===== config.mk =====
export PLATFORM = asap7
export DESIGN_NAME = sad_result_collector
export DESIGN_NICKNAME = d
export VERILOG_FILES = /design/src/rtl/sad_result_collector.sv
export SDC_FILE = /design/constraint.sdc
export NUM_CORES = 1
export LEC_CHECK = 0
export BUFFER_PORTS_ARGS = -buffer_cell BUFx3_ASAP7_75t_R
export CAP_MARGIN = 0
export CELL_PAD_IN_SITES_DETAIL_PLACEMENT = 0
export CELL_PAD_IN_SITES_GLOBAL_PLACEMENT = 1
export CORE_ASPECT_RATIO = 1.2
export CORE_UTILIZATION = 49
export CORNER = TC
export CTS_BUF_LIST = BUFx4_ASAP7_75t_R
export DETAILED_ROUTE_END_ITERATION = 10
export HOLD_SLACK_MARGIN = 12.0
export PLACE_DENSITY_LB_ADDON = 0.1
export REMOVE_ABC_BUFFERS = 1
export SLEW_MARGIN = 20
export SYNTH_ARGS = -nofsm -noshare
export SYNTH_HDL_FRONTEND = slang
export SYNTH_SLANG_ARGS = --single-unit

===== constraint.sdc =====
# times in ps, capacitances in fF
create_clock -name clk -period 1620 [get_ports clk]
set_input_delay 81 -clock clk [delete_from_list [all_inputs] [get_ports clk]]
set_output_delay 81 -clock clk [all_outputs]
set_load 3 [all_outputs]

===== src/rtl/sad_result_collector.sv =====
// sad_result_collector
//
// Sits behind the block-matching writeback stage. Tracks the running minimum
// SAD across one search window of SEARCH_W x SEARCH_H candidates, derives the
// (x, y) window position of the best match, and holds a registered result for
// the host until it is taken with a valid/ready handshake.
//
// Ports:
//   clk, rst                 clock (rising edge), async active-high reset
//   start                    one-cycle pulse in IDLE, arms a new window
//   wb_valid/wb_sad/wb_addr  candidate stream from writeback
//   res_ready                host accepts the result
//   busy                     high while collecting
//   res_valid                result registers hold a finished window
//   min_sad/min_addr         best SAD of the window and its address
//   min_x/min_y              column/row of the best candidate
//   cand_count               candidates accepted in the current/last window
//   overrun                  sticky: candidate seen while not collecting
//
// state   | meaning
// --------+--------------------------------------------------------
// IDLE    | waiting for start; candidates here flag overrun
// COLLECT | accepting candidates, tracking the running minimum
// REPORT  | result held with res_valid until res_ready

module sad_result_collector #(
    parameter int SEARCH_W = 61,
    parameter int SEARCH_H = 61,
    parameter int DATA_W   = 32
) (
    input  logic              clk,
    input  logic              rst,
    input  logic              start,
    input  logic              wb_valid,
    input  logic [DATA_W-1:0] wb_sad,
    input  logic [DATA_W-1:0] wb_addr,
    input  logic              res_ready,
    output logic              busy,
    output logic              res_valid,
    output logic [DATA_W-1:0] min_sad,
    output logic [DATA_W-1:0] min_addr,
    output logic [DATA_W-1:0] min_x,
    output logic [DATA_W-1:0] min_y,
    output logic [DATA_W-1:0] cand_count,
    output logic              overrun
);

    typedef enum logic [1:0] {
        IDLE    = 2'd0,
        COLLECT = 2'd1,
        REPORT  = 2'd2
    } state_t;

    localparam logic [DATA_W-1:0] X_LAST = DATA_W'(SEARCH_W - 1);
    localparam logic [DATA_W-1:0] Y_LAST = DATA_W'(SEARCH_H - 1);

    state_t            state;
    logic [DATA_W-1:0] best_sad;
    logic [DATA_W-1:0] best_addr;
    logic [DATA_W-1:0] best_x;
    logic [DATA_W-1:0] best_y;
    logic [DATA_W-1:0] x;
    logic [DATA_W-1:0] y;
    logic [DATA_W-1:0] count;

    // The first candidate is always taken so an all-ones window still reports
    // candidate 0 rather than an undefined address.
    logic take_cand;
    logic last_cand;

    assign take_cand = (count == '0) || (wb_sad < best_sad);
    assign last_cand = (x == X_LAST) && (y == Y_LAST);

    always_ff @(posedge clk or posedge rst) begin
        if (rst) begin
            state      <= IDLE;
            best_sad   <= '1;
            best_addr  <= '0;
            best_x     <= '0;
            best_y     <= '0;
            x          <= '0;
            y          <= '0;
            count      <= '0;
            busy       <= 1'b0;
            res_valid  <= 1'b0;
            min_sad    <= '0;
            min_addr   <= '0;
            min_x      <= '0;
            min_y      <= '0;
            cand_count <= '0;
            overrun    <= 1'b0;
        end else begin
            case (state)
                IDLE: begin
                    if (start) begin
                        state      <= COLLECT;
                        busy       <= 1'b1;
                        best_sad   <= '1;
                        best_addr  <= '0;
                        best_x     <= '0;
                        best_y     <= '0;
                        x          <= '0;
                        y          <= '0;
                        count      <= '0;
                        cand_count <= '0;
                        overrun    <= 1'b0;
                    end
                    // A stray candidate on the start edge is still a violation.
                    if (wb_valid) begin
                        overrun <= 1'b1;
                    end
                end

                COLLECT: begin
                    if (wb_valid) begin
                        if (take_cand) begin
                            best_sad  <= wb_sad;
                            best_addr <= wb_addr;
                            best_x    <= x;
                            best_y    <= y;
                        end
                        count      <= count + 1'b1;
                        cand_count <= count + 1'b1;
                        if (x == X_LAST) begin
                            x <= '0;
                            y <= y + 1'b1;
                        end else begin
                            x <= x + 1'b1;
                        end
                        // The final candidate participates in the compare, so
                        // the snapshot picks between it and the running best.
                        if (last_cand) begin
                            state     <= REPORT;
                            busy      <= 1'b0;
                            res_valid <= 1'b1;
                            min_sad   <= take_cand ? wb_sad  : best_sad;
                            min_addr  <= take_cand ? wb_addr : best_addr;
                            min_x     <= take_cand ? x       : best_x;
                            min_y     <= take_cand ? y       : best_y;
                        end
                    end
                end

                REPORT: begin
                    if (wb_valid) begin
                        overrun <= 1'b1;
                    end
                    if (res_ready) begin
                        state     <= IDLE;
                        res_valid <= 1'b0;
                    end
                end

                default: begin
                    state     <= IDLE;
                    busy      <= 1'b0;
                    res_valid <= 1'b0;
                end
            endcase
        end
    end

endmodule


==> reports/qor.yml <==
status: "finished, final reports clean"
ys.warnings.count: 1
cp_top_family: "simple AND/OR/NAND/NOR gates"
post-cts-setup-buffers: 0
finClkSkew_ps: 8.79
syn_area_um2: 260
num_vias: 18461
initial_utilization_pct: 49.4
slowest_delay_ps: 94
worstSkewPairLatency_ps: 105
relSlewSlack_pct: 27.0
clkTransAtPathRegs_ps: 18
total_power_mw: 0.594
grt_max_degree: 188
die_h_um: 27.2
ios: 232
gp_congestion: 0.562
rsz0062_at_grt: "no"
fmaxAchievable_mhz: 1460
area_delta_synth_final_pct: 22.1
avgSynthCellArea_um2: 0.154
r2r-end: "best_y[25]"
critPathLaunch: "best_sad[31]"
cp.arrival_ps: 774
fin_util_pct: 60.3
crit-reg2reg-launch: "best_sad[31]"
cp_cell_sequence: "XOR2x2 > AND4x1 > AND4x1 > AND5x1 > OAI21x1 > AO21x2 > NAND2x1 > BUFx6f > BUFx3 > BUFx3 > OAI22x1"
first_iter_violations: 502
required_ps: 1711
portBuffers: 231
setup_viol: 0
synthCells: 1688
endpoint_kind: "register"
cts_buffers: 61
finalMaxSlewViolations: 0
hold_violations: 0
ys_ff_latch: 357
vias_per_cell: 7.08
dr.pass1.iters: 4
die_x_um: 23.0
wl_um: 5590
timing.final.crit_share_pct: 42.2
grt_pass1_vias: 17013
clk_path_buf_depth: 3
min_from: "res_ready"
fp-row-count: 93
reg2reg_slack_ps: 937
final_cell_mix: "DFFASRHQNx1 (357), TIEHIx1 (357), INVx1 (246), BUFx3 (241), OAI21x1 (151)"
cts_max_level: 2
power.leakage_nw: 242
tns_ps: 0
pwr_density_cell_nw_per_um2: 1870
synth.distinct_cells: 35
slowest_stage: "BUFx3"
min_path_type: "input port to register"
coreArea_um2: 527
reg2reg_depth: 11
min_path_cells: 4
cts_tree: "built"
ant_nets: 0
worstHoldEndpoint: "res_valid"
die-area_um2: 628
grt-ovfl-total: 0
peakVddDrop_mv: 0.902
avgRoutedWirePerCell_um: 2.14
grt_pass1_wl_um: 8890
period_needed_ps: 683
cp_max_fo: 41
startpoint_type: "register"
worst-path-buf-inv: 3
path_class: "register to register"
yosysSeqAreaShare_pct: 52.0
track_usage_pct: 10.6
hpwl_um: 3620
clkSinkCount: 357
worstMarginPinSlew_ps: 234
antenna-diode-count: 0
maxCapViolCount: 0
post_route_cells_drive_above_1_share_pct: 36.7
nNetsFinal: 2449
cts_root_buffer: "BUFx4"
drc: 0
==> synthesized netlist by cell type <==
cell,count,area [um2]
OR3x1,51,4.46
BUFx4,2,0.204
OA22x2,35,5.10
OA21x2,135,13.8
NAND3x2,1,0.292
XNOR2x2,15,2.41
NAND2x1,36,3.15
AOI21x1,1,0.117
XOR2x2,41,6.58
INVx1,247,10.8
AND3x1,52,4.55
BUFx3,11,0.962
NOR2x1,3,0.262
AO21x1,81,7.09
AO211x2,2,0.467
OR5x1,14,1.63
OAI22x1,64,9.33
MAJx2,6,0.787
AND2x4,1,0.146
TIEHIx1,1,0.0437
BUFx2,107,7.80
OR4x1,21,2.14
OAI21x1,151,17.6
AOI22x1,2,0.292
AND2x2,117,10.2
OA31x2,1,0.219
AND5x1,20,2.33
AO32x1,33,3.85
OR2x2,25,2.19
AO22x1,9,1.18
AND4x1,32,3.27
OA211x2,11,1.28
NOR3x1,1,0.160
DFFASRHQNx1,357,135
AO221x1,2,0.292
==> routing by layer <==
metal	track usage (%)	vias to the layer above	routed length, um
M5	2.34	0	170
M4	2.80	180	525
M6	0	0	0
M1	-	6801	-
M2	25.8	10470	2130
M3	21.5	1010	2760
M7	0	-	0
==> worst reg2reg max path: cells and delay by family, from the launching register on <==
family	cells	stage delay, ps
AO/OA/AOI/OAI	3	137
buffers and inverters	3	207
AND/OR/NAND/NOR	4	209
XOR/XNOR	1	43
flip-flops	1	75
==> sequential cells by signal, indices dropped and copies added, names as in the netlist <==
name and cells:
min_x 32, res_valid 1, min_sad 32, busy 1, x 32, count 32, overrun 1, min_addr 32
min_y 32, best_sad 32, best_addr 32, state 2, y 32, best_y 32, best_x 32
==> power by group <==
part	internal, mW	total, mW	leakage (nW)	switching, mW
Combinational	0.0718	0.152	176	0.0805
Clock	0.0971	0.193	11.3	0.0958
Sequential	0.213	0.249	54.9	0.0356
==> cell type report <==
type,instances,area [um2]
tie cells,357,15.6
repair buffers,393,35.5
multi-input cells,963,105
flip-flops and latches,357,135
inverters,247,10.8
fillers,2822,210
clock buffers,87,8.88
well taps,186,5.42
clock inverters,17,0.991
==> worst max-delay path by stage <==
stage | to | slack (ps) | cells past startpoint
after floorplan | best_sad[0] | -423 | 8
after global placement | best_y[22] | 834 | 11
after detailed placement | best_y[21] | 913 | 12
after CTS | best_y[25] | 928 | 11
after global routing | best_y[12] | 907 | 11
final | best_y[25] | 937 | 11
==> metrics by stage <==
stage | hold slack (ps) | instances | area, um2 | setup slack [ps]
after global placement | 57.9 | 2355 | 294 | 834
after detailed placement | 57.7 | 2358 | 295 | 913
final | 25.7 | 2607 | 318 | 937
after global routing | 15.0 | 2607 | 318 | 907
after CTS | 12.3 | 2577 | 313 | 928
after floorplan | 55.8 | 1924 | 267 | -423
==> what timing repair did <==
action,CTS,global route
hold buffers,115,19
endpoints found under the hold margin,139,19
resized for setup,0,0
==> cells by family (layout without fill, tap and decap cells) <==
family | Yosys count | count (layout) | synth area share (%)
buffers and inverters | 367 | 744 | 7.59
adders and majority gates | 6 | 6 | 0.302
AOI/OAI and AO/OA | 527 | 527 | 23.3
other | 1 | 357 | 0.0168
DFF | 357 | 357 | 52.0
and+or+nand+nor | 374 | 374 | 13.4
xor gates and xnor gates | 56 | 56 | 3.45
No activity file was read; power rests on OpenSTA's default activity.
